**config.mk**
```make
export PLATFORM = ihp-sg13g2
export DESIGN_NAME = xor_txn_sequencer
export DESIGN_NICKNAME = d
export VERILOG_FILES = /design/src/rtl/xor_txn_sequencer.sv
export SDC_FILE = /design/constraint.sdc
export NUM_CORES = 1
export LEC_CHECK = 0
export ABC_AREA = 0
export BUFFER_PORTS_ARGS = -buffer_cell sg13g2_buf_1
export CORE_MARGIN = 20
export CORE_UTILIZATION = 30
export CTS_CLUSTER_DIAMETER = 100
export DETAILED_ROUTE_END_ITERATION = 7
export MAX_ROUTING_LAYER = Metal4
export PLACE_DENSITY = 0.58
export SYNTH_ARGS = -nofsm -noshare
export SYNTH_HDL_FRONTEND = slang
export SYNTH_SLANG_ARGS = --single-unit
```
**constraint.sdc**
```tcl
create_clock -name CLK -period 1.5 [get_ports CLK]
set_input_delay 0.375 -clock CLK [delete_from_list [all_inputs] [get_ports CLK]]
set_output_delay 0.375 -clock CLK [all_outputs]
set_load 0.02 [all_outputs]
```
**src/rtl/xor_txn_sequencer.sv**
```systemverilog
// xor_txn_sequencer: bus-side master for the XOR FIFO block.
// For each accepted operand pair it writes A and then B, polls the
// Y-not-empty status, pops Y and returns it on the output stream.
// Only one transaction is in flight at a time.
// Optional build macro XOR_SEQ_CHECK_EN adds a checker. The checker compares
// each popped Y against a^b and exposes chk_mismatch and mismatch_cnt.
module xor_txn_sequencer #(
  parameter int unsigned ADDR_W       = 3,
  parameter int unsigned A_ADDR       = 4,
  parameter int unsigned B_ADDR       = 5,
  parameter int unsigned STAT_ADDR    = 2,
  parameter int unsigned Y_ADDR       = 3,
  parameter int unsigned POLL_TIMEOUT = 255
) (
  input  logic              CLK,
  input  logic              RST,
  input  logic              in_valid,
  output logic              in_ready,
  input  logic              in_a,
  input  logic              in_b,
  output logic              out_valid,
  input  logic              out_ready,
  output logic              out_y,
  output logic              out_err,
  output logic              wr_en,
  output logic [ADDR_W-1:0] wr_address,
  output logic              wr_data,
  input  logic              wr_rdy,
  output logic              rd_en,
  output logic [ADDR_W-1:0] rd_address,
  input  logic              rd_data,
  input  logic              rd_rdy,
`ifdef XOR_SEQ_CHECK_EN
  output logic              chk_mismatch,
  output logic [7:0]        mismatch_cnt,
`endif
  output logic              busy
);

  localparam logic [ADDR_W-1:0] A_AD    = A_ADDR[ADDR_W-1:0];
  localparam logic [ADDR_W-1:0] B_AD    = B_ADDR[ADDR_W-1:0];
  localparam logic [ADDR_W-1:0] STAT_AD = STAT_ADDR[ADDR_W-1:0];
  localparam logic [ADDR_W-1:0] Y_AD    = Y_ADDR[ADDR_W-1:0];
  localparam logic [15:0]       TO      = POLL_TIMEOUT[15:0];

  typedef enum logic [2:0] {IDLE, WR_A, WR_B, POLL, RD_Y, RESP} state_t;

  state_t      state;
  logic [15:0] poll_cnt;
  logic        op_b;
`ifdef XOR_SEQ_CHECK_EN
  logic        op_a;
`endif

  // Transaction FSM. Every output is registered here. Each DUT address or
  // data change happens only on the edge where the current request completes.
  always_ff @(posedge CLK or posedge RST) begin
    if (RST) begin
      state      <= IDLE;
      poll_cnt   <= '0;
      op_b       <= 1'b0;
`ifdef XOR_SEQ_CHECK_EN
      op_a       <= 1'b0;
`endif
      in_ready   <= 1'b1;
      out_valid  <= 1'b0;
      out_y      <= 1'b0;
      out_err    <= 1'b0;
      wr_en      <= 1'b0;
      wr_address <= '0;
      wr_data    <= 1'b0;
      rd_en      <= 1'b0;
      rd_address <= '0;
      busy       <= 1'b0;
    end else begin
      case (state)
        IDLE: if (in_valid) begin
          op_b       <= in_b;
`ifdef XOR_SEQ_CHECK_EN
          op_a       <= in_a;
`endif
          in_ready   <= 1'b0;
          busy       <= 1'b1;
          wr_en      <= 1'b1;
          wr_address <= A_AD;
          wr_data    <= in_a;
          state      <= WR_A;
        end
        WR_A: if (wr_rdy) begin
          wr_address <= B_AD;
          wr_data    <= op_b;
          state      <= WR_B;
        end
        WR_B: if (wr_rdy) begin
          wr_en      <= 1'b0;
          rd_en      <= 1'b1;
          rd_address <= STAT_AD;
          poll_cnt   <= '0;
          state      <= POLL;
        end
        POLL: if (rd_rdy) begin
          if (rd_data) begin
            rd_address <= Y_AD;
            state      <= RD_Y;
          end else begin
            poll_cnt <= poll_cnt + 16'd1;
            // Give up after the poll budget. The operands stay queued in the DUT.
            if (poll_cnt + 16'd1 == TO) begin
              rd_en     <= 1'b0;
              out_valid <= 1'b1;
              out_err   <= 1'b1;
              out_y     <= 1'b0;
              state     <= RESP;
            end
          end
        end
        RD_Y: if (rd_rdy) begin
          rd_en     <= 1'b0;
          out_y     <= rd_data;
          out_err   <= 1'b0;
          out_valid <= 1'b1;
          state     <= RESP;
        end
        RESP: if (out_ready) begin
          out_valid <= 1'b0;
          in_ready  <= 1'b1;
          busy      <= 1'b0;
          state     <= IDLE;
        end
        default: state <= IDLE;
      endcase
    end
  end

`ifdef XOR_SEQ_CHECK_EN
  // Result checker: compare the popped Y against a^b and count mismatches
  // with saturation. Timeout aborts never reach RD_Y, so they are not compared.
  always_ff @(posedge CLK or posedge RST) begin
    if (RST) begin
      chk_mismatch <= 1'b0;
      mismatch_cnt <= '0;
    end else begin
      chk_mismatch <= 1'b0;
      if (state == RD_Y && rd_rdy && rd_data != (op_a ^ op_b)) begin
        chk_mismatch <= 1'b1;
        if (mismatch_cnt != 8'hFF) mismatch_cnt <= mismatch_cnt + 8'd1;
      end
    end
  end
`endif

endmodule

```
==> out/results.ini, run 1 <==
[worst_setup_path]
cp_max_fo = 8
critical_path_class = flip-flop to flip-flop
crit_required_ps = 1590
cp.arrival_ps = 1340
cp-end-kind = flip-flop
startpoint_type = flip-flop

[synth]
synth.area.top_cells = dfrbpq_1 47%, o21ai_1 6.0%, a21oi_1 5.8%
synthCells = 214
synth_top_area_share_pct = 47.4
synth_area_mm2 = 0.00331
yosysSeqAreaShare_pct = 47.4
syn_area_per_cell_um2 = 15.4
yosys_warnings = 1
yosysUniqueCellTypes = 29
synth-main-ff-cell = dfrbpq_1
synth-seq-cells = 32
yosys.area.top_type = dfrbpq_1

[detailed_routing]
via_per_inst = 6.50
totalWireLength_um = 6130
drc = 0
drtPass1Iterations = 4
drtAntennaViolNets = 0
wl_per_cell_um = 23.9
dr.first_iter.drc_count = 72
vias = 1665

[grt]
grt_pass1_wl_um = 9870
grt_max_degree = 9
grtUsageTotal_pct = 5.76
metal3_usage_pct = 6.88
grtUsagemetal4_pct = 0
busiest_layer = Metal2
metal2_usage_pct = 10.0
first_global_vias = 1719
grt_antenna_before_repair = 0
grt-ovfl-total = 0

[sta]
slew_headroom_pct = 87.1
tightestPinTransition_ps = 324
post-route-period-util_pct = 83.9
finalHoldViolations = 0
period_needed_ps = 1260
drv_fanout = 0
finalMaxSlewViolations = 0
tns_ps = 0
holdWs_ps = 285
setup_viol = 0
rsz0062_at_grt = false
finalClockSkew_ps = 5.46
fmax_mhz = 795

[power]
p_per_area_mw_per_mm2 = 716
irDropWorstVdd_mv = 3.36
total_power_mw = 2.62
leakagePower_nw = 445

[finish]
num_antenna_cells = 0
nets = 267
syn_to_final_growth_pct = 10.4
fin_util_pct = 34.2
fillers = 726
drive_gt1_share_pct = 4.69

[floorplan]
initial_core_util_pct = 31.0
core-area_mm2 = 0.0107
dieArea_mm2 = 0.0210
num_rows = 27
io_pins = 23
die_h_um = 145
fp.dieW_um = 145
tap_cells = 0

[clock_network]
cts_tree = built
clockBufferDepth = 2
ctsHoldBuffers = 0
clkSinkCount = 32
htreeDepth = 3
clk_pin_slew_ps = 40
cts_setup_buffers = 0
root_buffer = buf_4
cts_resized = 0
tritoncts.num_buffers = 9
insertion_delay_ps = 220

[place]
gp_congestion = 0.592
port_buffers = 20
dp_hpwl_um = 4660

[worst_hold_path]
hold_class = flip-flop to flip-flop

[run]
cap_viol_max_count = 0

[status]
status = finished clean

## area by class of cell
| cell class | instances | area (um^2) | share of cell area, % |
|---|---|---|---|
| Clock buffer | 9 | 131 | 3.58 |
| Inverter | 15 | 81.6 | 2.24 |
| Multi-Input combinational cell | 155 | 1540 | 42.1 |
| Sequential cell | 32 | 1570 | 42.9 |
| Tie cell | 2 | 14.5 | 0.398 |
| Timing Repair Buffer | 43 | 319 | 8.75 |
## layout by cell type, fill, tap and decap left out, types with 10 or more instances in the layout
| master | instances |
|---|---|
| a21o_1 | 11 |
| a21oi_1 | 21 |
| buf_1 | 42 |
| buf_4 | 10 |
| dfrbpq_1 | 32 |
| inv_1 | 15 |
| nand2_1 | 15 |
| nand2b_1 | 11 |
| nor2_1 | 12 |
| o21ai_1 | 22 |
## cell families after synthesis
logic type             count (synthesis)  share of synthesized area (%)
AND/OR/NAND/NOR                       91                           26.3
flip-flops                            32                           47.4
AO/OA/AOI/OAI                         62                           19.1
buffers and inverters                 26                           5.87
other                                  1                          0.220
multiplexers                           2                           1.10
## report_power, final
part | internal, mW | switching (mW)
registers | 1.39 | 0.101
clock network | 0.219 | 0.197
logic | 0.259 | 0.444
## routing by layer
| layer | up-vias | wire, um |
|---|---|---|
| Metal2 | 775 | 3110 |
| Metal5 | - | 0 |
| Metal3 | 15 | 2920 |
| Metal4 | 0 | 89 |
| Metal1 | 875 | - |
## Yosys cell counts, drive strengths merged (6+ instances only)
library cell / n
a21o: 11
dfrbpq: 32
inv: 15
nand2: 15
nand3b: 7
buf: 11
a21oi: 21
nor4: 10
nand4: 6
nand2b: 11
nand3: 9
o21ai: 22
nor2: 13
## worst max-delay path, stage by stage, from the launching register on
cell      delay [ps]
dfrbpq_1         250
nand4_1          200
nor4_2           230
nand4_1          290
a22oi_1          150
## worst paths after layout
kind	cells after the start	slack, ps	from	to
worst max-delay path	4	240	poll_cnt[4]	out_err
worst min-delay path	1	290	wr_address[2]	wr_address[2]
worst max register to register	4	240	poll_cnt[4]	out_err
worst min register to register	1	290	wr_address[2]	wr_address[2]
max in group asynchronous	3	700	RST	state[1]
min in group asynchronous	2	520	RST	poll_cnt[5]
## sequential cells by signal, summed over array words and instances, names as in the netlist
| register | flops |
|---|---|
| in_ready | 1 |
| wr_en | 1 |
| state | 3 |
| out_err | 1 |
| out_valid | 1 |
| rd_address | 2 |
| wr_address | 2 |
| wr_data | 1 |
| rd_en | 1 |
| poll_cnt | 16 |
| op_b | 1 |
| busy | 1 |
| out_y | 1 |
## stage by stage
stage	setup WS, ps	cell area, um^2	cells
2_1_floorplan	335	3310	215
3_3_place_gp	169	3520	247
3_5_place_dp	158	3520	247
4_1_cts	235	3650	256
5_1_grt	105	3650	256
6_report	242	3650	256
No activity file was read; power rests on OpenSTA's default activity.
==> inputs of run 2 (changes only) <==
--- a/config.mk
+++ b/config.mk
@@ -5,14 +5,14 @@
 export SDC_FILE = /design/constraint.sdc
 export NUM_CORES = 1
 export LEC_CHECK = 0
-export ABC_AREA = 0
+export ABC_AREA = 1
 export BUFFER_PORTS_ARGS = -buffer_cell sg13g2_buf_1
 export CORE_MARGIN = 20
 export CORE_UTILIZATION = 30
 export CTS_CLUSTER_DIAMETER = 100
 export DETAILED_ROUTE_END_ITERATION = 7
 export MAX_ROUTING_LAYER = Metal4
-export PLACE_DENSITY = 0.58
+export PLACE_DENSITY = 0.6
 export SYNTH_ARGS = -nofsm -noshare
 export SYNTH_HDL_FRONTEND = slang
 export SYNTH_SLANG_ARGS = --single-unit
==> constraint.sdc (replaced) <==
create_clock -name CLK -period 1.1 [get_ports CLK]
set_input_delay 0.275 -clock CLK [delete_from_list [all_inputs] [get_ports CLK]]
set_output_delay 0.275 -clock CLK [all_outputs]
set_load 0.02 [all_outputs]
==> run 2 against run 1 <==
- the run now ends with setup timing unresolved
- via count is 8.2% higher
- combinational power rose by 120%
- clock skew is 0.73 ps lower
- utilization is 9.1 points higher
- hold slack worse by 53 ps
- sequential power increased by 37%
- non-clock buffer count is 66 higher
- sequential share of layout area fell by 7.0 points
- setup slack worse by 750 ps
- synthesized cell count rose by 9.8%
- maximum frequency down 22%
- highest routed layer unchanged
==> out/results.ini, run 2 <==
[status]
status = complete, but fails checks
violations = setup timing

[finish]
multi_input_area_mm2 = 0.00152  ; -1.4%
stdcell_count = 355  ; +39%
most-common-layout-cells = 95 x buf_1, 34 x nand2_1, 28 x inv_1, 28 x dfrbpq_1, 21 x nand3_1
drive_gt1_share_pct = 21.7  ; +17 points
regArea_mm2 = 0.00157  ; +0.46%
fillers = 672  ; -7.4%
nets = 362  ; +36%
fin_area_mm2 = 0.00439  ; +20%
num_antenna_cells = 0  ; unchanged
regMostFlops = poll_cnt
final_common_cell = buf_1
largest_register_ffs = 16  ; unchanged
syn_to_final_growth_pct = 36.6
reg_top3 = poll_cnt (16), state (3)

[power]
leakagePower_nw = 373  ; -16%
clkPwrFrac_pct = 14.7  ; -1.2 points
p_int_mw = 2.99  ; +60%
p_sw_mw = 1.26  ; +69%
total_power_mw = 4.24  ; +62%
sw_frac_of_total_pct = 29.6  ; +1.2 points
p_per_area_mw_per_mm2 = 967  ; +35%
combPwrFrac_pct = 37.0  ; +10 points
irDropWorstVdd_mv = 10.6  ; +210%
p_seq_share_pct = 48.3  ; -8.9 points

[worst_setup_path]
critPathLaunch = poll_cnt[0]
cp.arrival_ps = 1710  ; +370 ps
cp-end-kind = flip-flop
path_cells = nand2_2, nor2_2, nand4_1, nor3_2, nand3_1, nor3_2, nand3_1, nand2_2, nand3_1, nand2_2, buf_1, nand3_1, nand2_1
max_stage_delay_ps = 190  ; -100 ps
r2r-start = poll_cnt[0]
crit_top_cell = nand3_1
rrSetupSlack_ps = -510  ; -750 ps
reg2reg_depth = 13  ; +9
startpoint_type = flip-flop
r2r-end = out_y
crit_required_ps = 1200  ; -390 ps
endpoint = out_y
slowest_stage = dfrbpq_1
cp_max_fo = 5  ; -3
critical_path_class = flip-flop to flip-flop

[synth]
yosysMostFrequentCell = nand2_1
synthCells = 235  ; +9.8%
synth-main-ff-cell = dfrbpq_1
yosysUniqueCellTypes = 22  ; -24%
synth_area_mm2 = 0.00321  ; -2.9%
netlist_top_cells_count = 48 x nand2_1, 36 x inv_1, 32 x dfrbpq_1
yosys.area.top_type = dfrbpq_1
syn_area_per_cell_um2 = 13.7  ; -12%
yosysSeqAreaShare_pct = 48.8  ; +1.4 points
synth_top_area_share_pct = 48.8  ; +1.4 points
yosys_warnings = 1  ; unchanged
synth-seq-cells = 32  ; unchanged
synth.area.top_cells = dfrbpq_1 49%, nand2_1 11%, inv_1 6.1%

[clock_network]
clk_pin_slew_ps = 40  ; about the same
cts_tree = built
ctsHoldBuffers = 0  ; unchanged
root_buffer = buf_4
clkSinkCount = 32  ; unchanged
htreeDepth = 3  ; unchanged
tritoncts.num_buffers = 9  ; unchanged
clockBufferDepth = 2  ; unchanged
insertion_delay_ps = 220  ; about the same

[floorplan]
fp.dieW_um = 143  ; -1.0%
dieArea_mm2 = 0.0206  ; -2.1%
core-area_mm2 = 0.0101  ; -5.0%
die_h_um = 143  ; -1.0%
num_rows = 26  ; -3.7%
initial_core_util_pct = 31.7  ; +0.71 points
tap_cells = 0  ; unchanged
io_pins = 23  ; unchanged

[sta]
tightestPinTransition_ps = 169  ; -156 ps
setup_viol = 22  ; +22
period_needed_ps = 1610  ; +354 ps
rsz0062_at_grt = true
tns_ps = -4620  ; -4620 ps
post-route-period-util_pct = 147  ; +63 points
drv_fanout = 0  ; unchanged
finalClockSkew_ps = 4.73  ; -0.729 ps
finalHoldViolations = 0  ; unchanged
fin_ws_ps = -512  ; -754 ps
fmax_mhz = 620  ; -22%
finalMaxSlewViolations = 0  ; unchanged
slew_headroom_pct = 93.3  ; +6.2 points

[place]
dp.cells = 332  ; +34%
gp_congestion = 0.603  ; +1.8%
place_ws_ps = -456  ; -614 ps
dp_hpwl_um = 5140  ; +10%
place_area_mm2 = 0.00400  ; +14%
port_buffers = 20  ; unchanged

[detailed_routing]
totalWireLength_um = 6430  ; +5.0%
dr.first_iter.drc_count = 80  ; +11%
wl_per_cell_um = 18.1  ; -24%
drtAntennaViolNets = 0  ; unchanged
drc = 0  ; unchanged
via_per_inst = 5.08  ; -22%
drtPass1Iterations = 4  ; unchanged
vias = 1802  ; +8.2%

[grt]
grt_pass1_wl_um = 10400  ; +5.2%
grtUsageTotal_pct = 6.29  ; +0.53 points
grt_antenna_before_repair = 0  ; unchanged
grt-ovfl-total = 0  ; unchanged
first_global_vias = 1903  ; +11%
grt_max_degree = 9  ; unchanged

[worst_hold_path]
hold_class = input pin to flip-flop

[run]
cap_viol_max_count = 0  ; unchanged

run 2: changes by cell type after synthesis, moves of 10 or more:
cell,before,now
nand3_1,9,21
nand2_1,15,48
a21o_1,11,1
nor2_1,12,26
inv_1,15,36
a21oi_1,21,10
run 2: stage by stage:
stage / utilization (%) / hold WS [ps]
finish: 43.3 / 232
detailed placement: 39.4 / 274
global route: 43.3 / 214
floorplan: - / 269
CTS: 41.5 / 223
global placement: 39.4 / 272
run 2: layer usage:
layer | wire length, um | part of all wire, % | up-vias | track usage [%]
Metal5 | 0 | 0 | - | -
Metal2 | 3330 | 52 | 775 | 10.0
Metal3 | 3050 | 47 | 12 | 8.23
Metal4 | 59 | 0.92 | 0 | 0
Metal1 | - | - | 1015 | -
run 2: area by class of cell:
class	instances	share of cell area, %
flip-flops and latches	32	35.9
multi-input cells	162	34.5
repair buffers	109	20.2
inverters	37	5.38
clock buffers	13	3.64
tie cells	2	0.331
run 2: cell families (layout without fill, tap and decap cells):
logic type | count (synthesis) | after routing | synth area share [%]
AND/OR/NAND/NOR | 127 | 127 | 33.2
buffers and inverters | 40 | 159 | 7.01
flip-flops | 32 | 32 | 48.8
AO/OA/AOI/OAI | 31 | 31 | 8.93
XOR/XNOR | 4 | 4 | 1.81
other | 1 | 2 | 0.226
run 2: repair_timing:
action / CTS / global route
gates cloned: 0 / 0
setup buffers: 5 / 7
endpoints found under the setup margin: 24 / 26
pin swaps: 5 / 9
gates resized for setup: 5 / 27
run 2: how the worst min path moves through the flow:
stage	depth (start not counted)	slack, ps	start	endpoint
after floorplan	2	270	op_b	op_b
after global placement	1	270	wr_address[2]	wr_address[2]
after detailed placement	1	270	wr_address[2]	wr_address[2]
after CTS	3	220	in_b	op_b
after global routing	3	210	in_b	op_b
final	3	230	in_b	op_b
run 2: worst max-delay path: cells and delay by family, from the launching register on:
kind | cells | cell delay [ps]
simple gates | 12 | 1210
flops | 1 | 190
buf+inv | 1 | 90
run 2: power by group through the flow:
stage                     Sequential, mW  Clock, mW  Combinational (mW)
after floorplan                     2.15          0               0.665
after global placement              2.07          0                1.32
after detailed placement            2.07          0                1.33
after CTS                           2.05      0.647                1.38
after global routing                2.07      0.695                1.75
final                               2.05      0.624                1.57
==> inputs of run 3 (changes only) <==
--- a/config.mk
+++ b/config.mk
@@ -5,7 +5,6 @@
 export SDC_FILE = /design/constraint.sdc
 export NUM_CORES = 1
 export LEC_CHECK = 0
-export ABC_AREA = 1
 export BUFFER_PORTS_ARGS = -buffer_cell sg13g2_buf_1
 export CORE_MARGIN = 20
 export CORE_UTILIZATION = 30
==> run 3 against run 2 <==
- the run now ends clean
- global-route usage shrank 0.050 points
- largest power group unchanged
- cell count shrank 16%
- sequential power shrank 2%
- first-iteration DRC count grew 25%
- setup slack gained 550 ps
- largest cell class unchanged
- non-clock buffer count shrank 23
- sequential share of layout area grew 2.9 points
==> out/results.ini, run 3 (synthesized netlist as in run 1, its figures left out) <==
[status]
status = finished clean

[detailed_routing]
wl_per_cell_um = 22.2  ; +22%
drtAntennaViolNets = 0  ; unchanged
vias = 1787  ; -0.83%
drtPass1Iterations = 4  ; unchanged
via_per_inst = 5.98  ; +18%
totalWireLength_um = 6630  ; +3.1%
dr.first_iter.drc_count = 100  ; +25%
drc = 0  ; unchanged

[clock_network]
clk_pin_slew_ps = 40  ; about the same
insertion_delay_ps = 220  ; about the same
clkSinkCount = 32  ; unchanged
htreeDepth = 3  ; unchanged
clockBufferDepth = 2  ; unchanged
ctsHoldBuffers = 0  ; unchanged
cts_tree = built
root_buffer = buf_4
tritoncts.num_buffers = 9  ; unchanged

[sta]
setup_viol = 0  ; -100%
finalClockSkew_ps = 4.63  ; -0.109 ps
period_needed_ps = 1070  ; -546 ps
finalHoldViolations = 0  ; unchanged
post-route-period-util_pct = 96.9  ; -50 points
holdWs_ps = 242  ; +9.85 ps
fmax_mhz = 938  ; +51%
slew_headroom_pct = 92.1  ; -1.2 points
finalMaxSlewViolations = 0  ; unchanged
tightestPinTransition_ps = 198  ; +29.2 ps
rsz0062_at_grt = true
drv_fanout = 0  ; unchanged

[worst_setup_path]
r2r-start = state[2]
cp_max_fo = 7  ; +2
cp-end-kind = flip-flop
startpoint_type = flip-flop
max_stage_delay_ps = 200  ; about the same
critPathLaunch = state[2]
path_cells = nand3b_1, buf_8, or2_1, buf_1, nor4_1, a21o_1
crit_required_ps = 1210  ; about the same
cp.arrival_ps = 1170  ; -540 ps
slowest_stage = dfrbpq_2
critical_path_class = flip-flop to flip-flop

[finish]
nets = 310  ; -14%
fin_util_pct = 38.0  ; -5.3 points
drive_gt1_share_pct = 12.0  ; -9.7 points
syn_to_final_growth_pct = 22.8
fin_area_mm2 = 0.00406  ; -7.5%
num_antenna_cells = 0  ; unchanged
regMostFlops = poll_cnt
fillers = 715  ; +6.4%
largest_register_ffs = 16  ; unchanged
most-common-layout-cells = 69 x buf_1, 27 x dfrbpq_1, 22 x o21ai_1
final_common_cell = buf_1
reg_top3 = poll_cnt (16), state (3)

[worst_hold_path]
min_from = in_b
hold_class = input pin to flip-flop

[grt]
grt-ovfl-total = 0  ; unchanged
grt_antenna_before_repair = 0  ; unchanged
grtUsagemetal4_pct = 0  ; unchanged
grt_pass1_wl_um = 10600  ; +2.4%
first_global_vias = 1840  ; -3.3%
metal2_usage_pct = 11.0  ; +0.97 points
grtUsageTotal_pct = 6.24  ; -0.050 points
grt_max_degree = 9  ; unchanged
busiest_layer = Metal2
metal3_usage_pct = 7.35  ; -0.89 points

[floorplan]
tap_cells = 0  ; unchanged
num_rows = 27  ; +3.8%
fp.dieW_um = 145  ; +1.1%
core-area_mm2 = 0.0107  ; +5.3%
dieArea_mm2 = 0.0210  ; +2.1%
die_h_um = 145  ; +1.1%
io_pins = 23  ; unchanged
initial_core_util_pct = 31.0  ; -0.71 points

[power]
leakagePower_nw = 426  ; +14%
total_power_mw = 3.77  ; -11%
p_per_area_mw_per_mm2 = 928  ; -4.1%
irDropWorstVdd_mv = 9.75  ; -7.7%

[place]
port_buffers = 20  ; unchanged
place_area_mm2 = 0.00383  ; -4.3%
dp_hpwl_um = 5080  ; -1.1%
gp_congestion = 0.589  ; -2.2%

[run]
cap_viol_max_count = 0  ; unchanged

==> run 3: cell types whose count changed in the layout (fill, tap and decap cells not counted), sizes merged, moves of 10 or more <==
cell,change
a21o,+10
a21oi,+11
buf,-27
inv,-22
nand2,-38
nand3,-12
nor2,-17
==> run 3: timing repair <==
item / in CTS / in global routing
resized for setup: 0 / 12
endpoints found under the setup margin: 0 / 12
setup buffers: 0 / 7
==> run 3: per-layer routing <==
| layer | share of wire, % | vias up | wire, um |
|---|---|---|---|
| Metal4 | 2.0 | 0 | 134 |
| Metal5 | 0 | - | 0 |
| Metal3 | 46 | 22 | 3050 |
| Metal1 | - | 960 | - |
| Metal2 | 52 | 805 | 3440 |
==> run 3: worst max-delay path: cells and delay by family, from the launching register on <==
kind	cells	cell delay, ps
AO/OA/AOI/OAI	1	110
buffers and inverters	2	200
flip-flops	1	200
AND/OR/NAND/NOR	3	440
==> run 3: stage by stage <==
stage                     setup WS (ps)  setup TNS (ps)  instances
after floorplan                    35.2               0        215
after global placement            -73.8            -386        283
after detailed placement          -88.5            -469        283
after CTS                          14.8               0        292
after global routing              -34.5           -83.9        299
final                              34.0               0        299
==> run 3: path summary, 6_finish.rpt <==
check	end	slack, ps	cells past startpoint
max	poll_cnt[12]	30	6
min	op_b	240	2
max reg2reg	poll_cnt[12]	30	6
min reg2reg	wr_address[2]	280	1
max in group asynchronous	wr_address[2]	520	3
min in group asynchronous	poll_cnt[6]	370	2
==> run 3: power breakdown <==
part	switching, mW	internal (mW)
Sequential	0.103	1.91
Combinational	0.690	0.492
Clock	0.271	0.298
Total	1.06	2.70
==> run 3: layout make-up <==
cell class | instances | area, um^2 | area share, %
clock buffers | 9 | 131 | 3.22
tie cells | 2 | 14.5 | 0.358
inverters | 15 | 81.6 | 2.01
flip-flops and latches | 32 | 1580 | 38.8
multi-input cells | 155 | 1570 | 38.7
repair buffers | 86 | 686 | 16.9
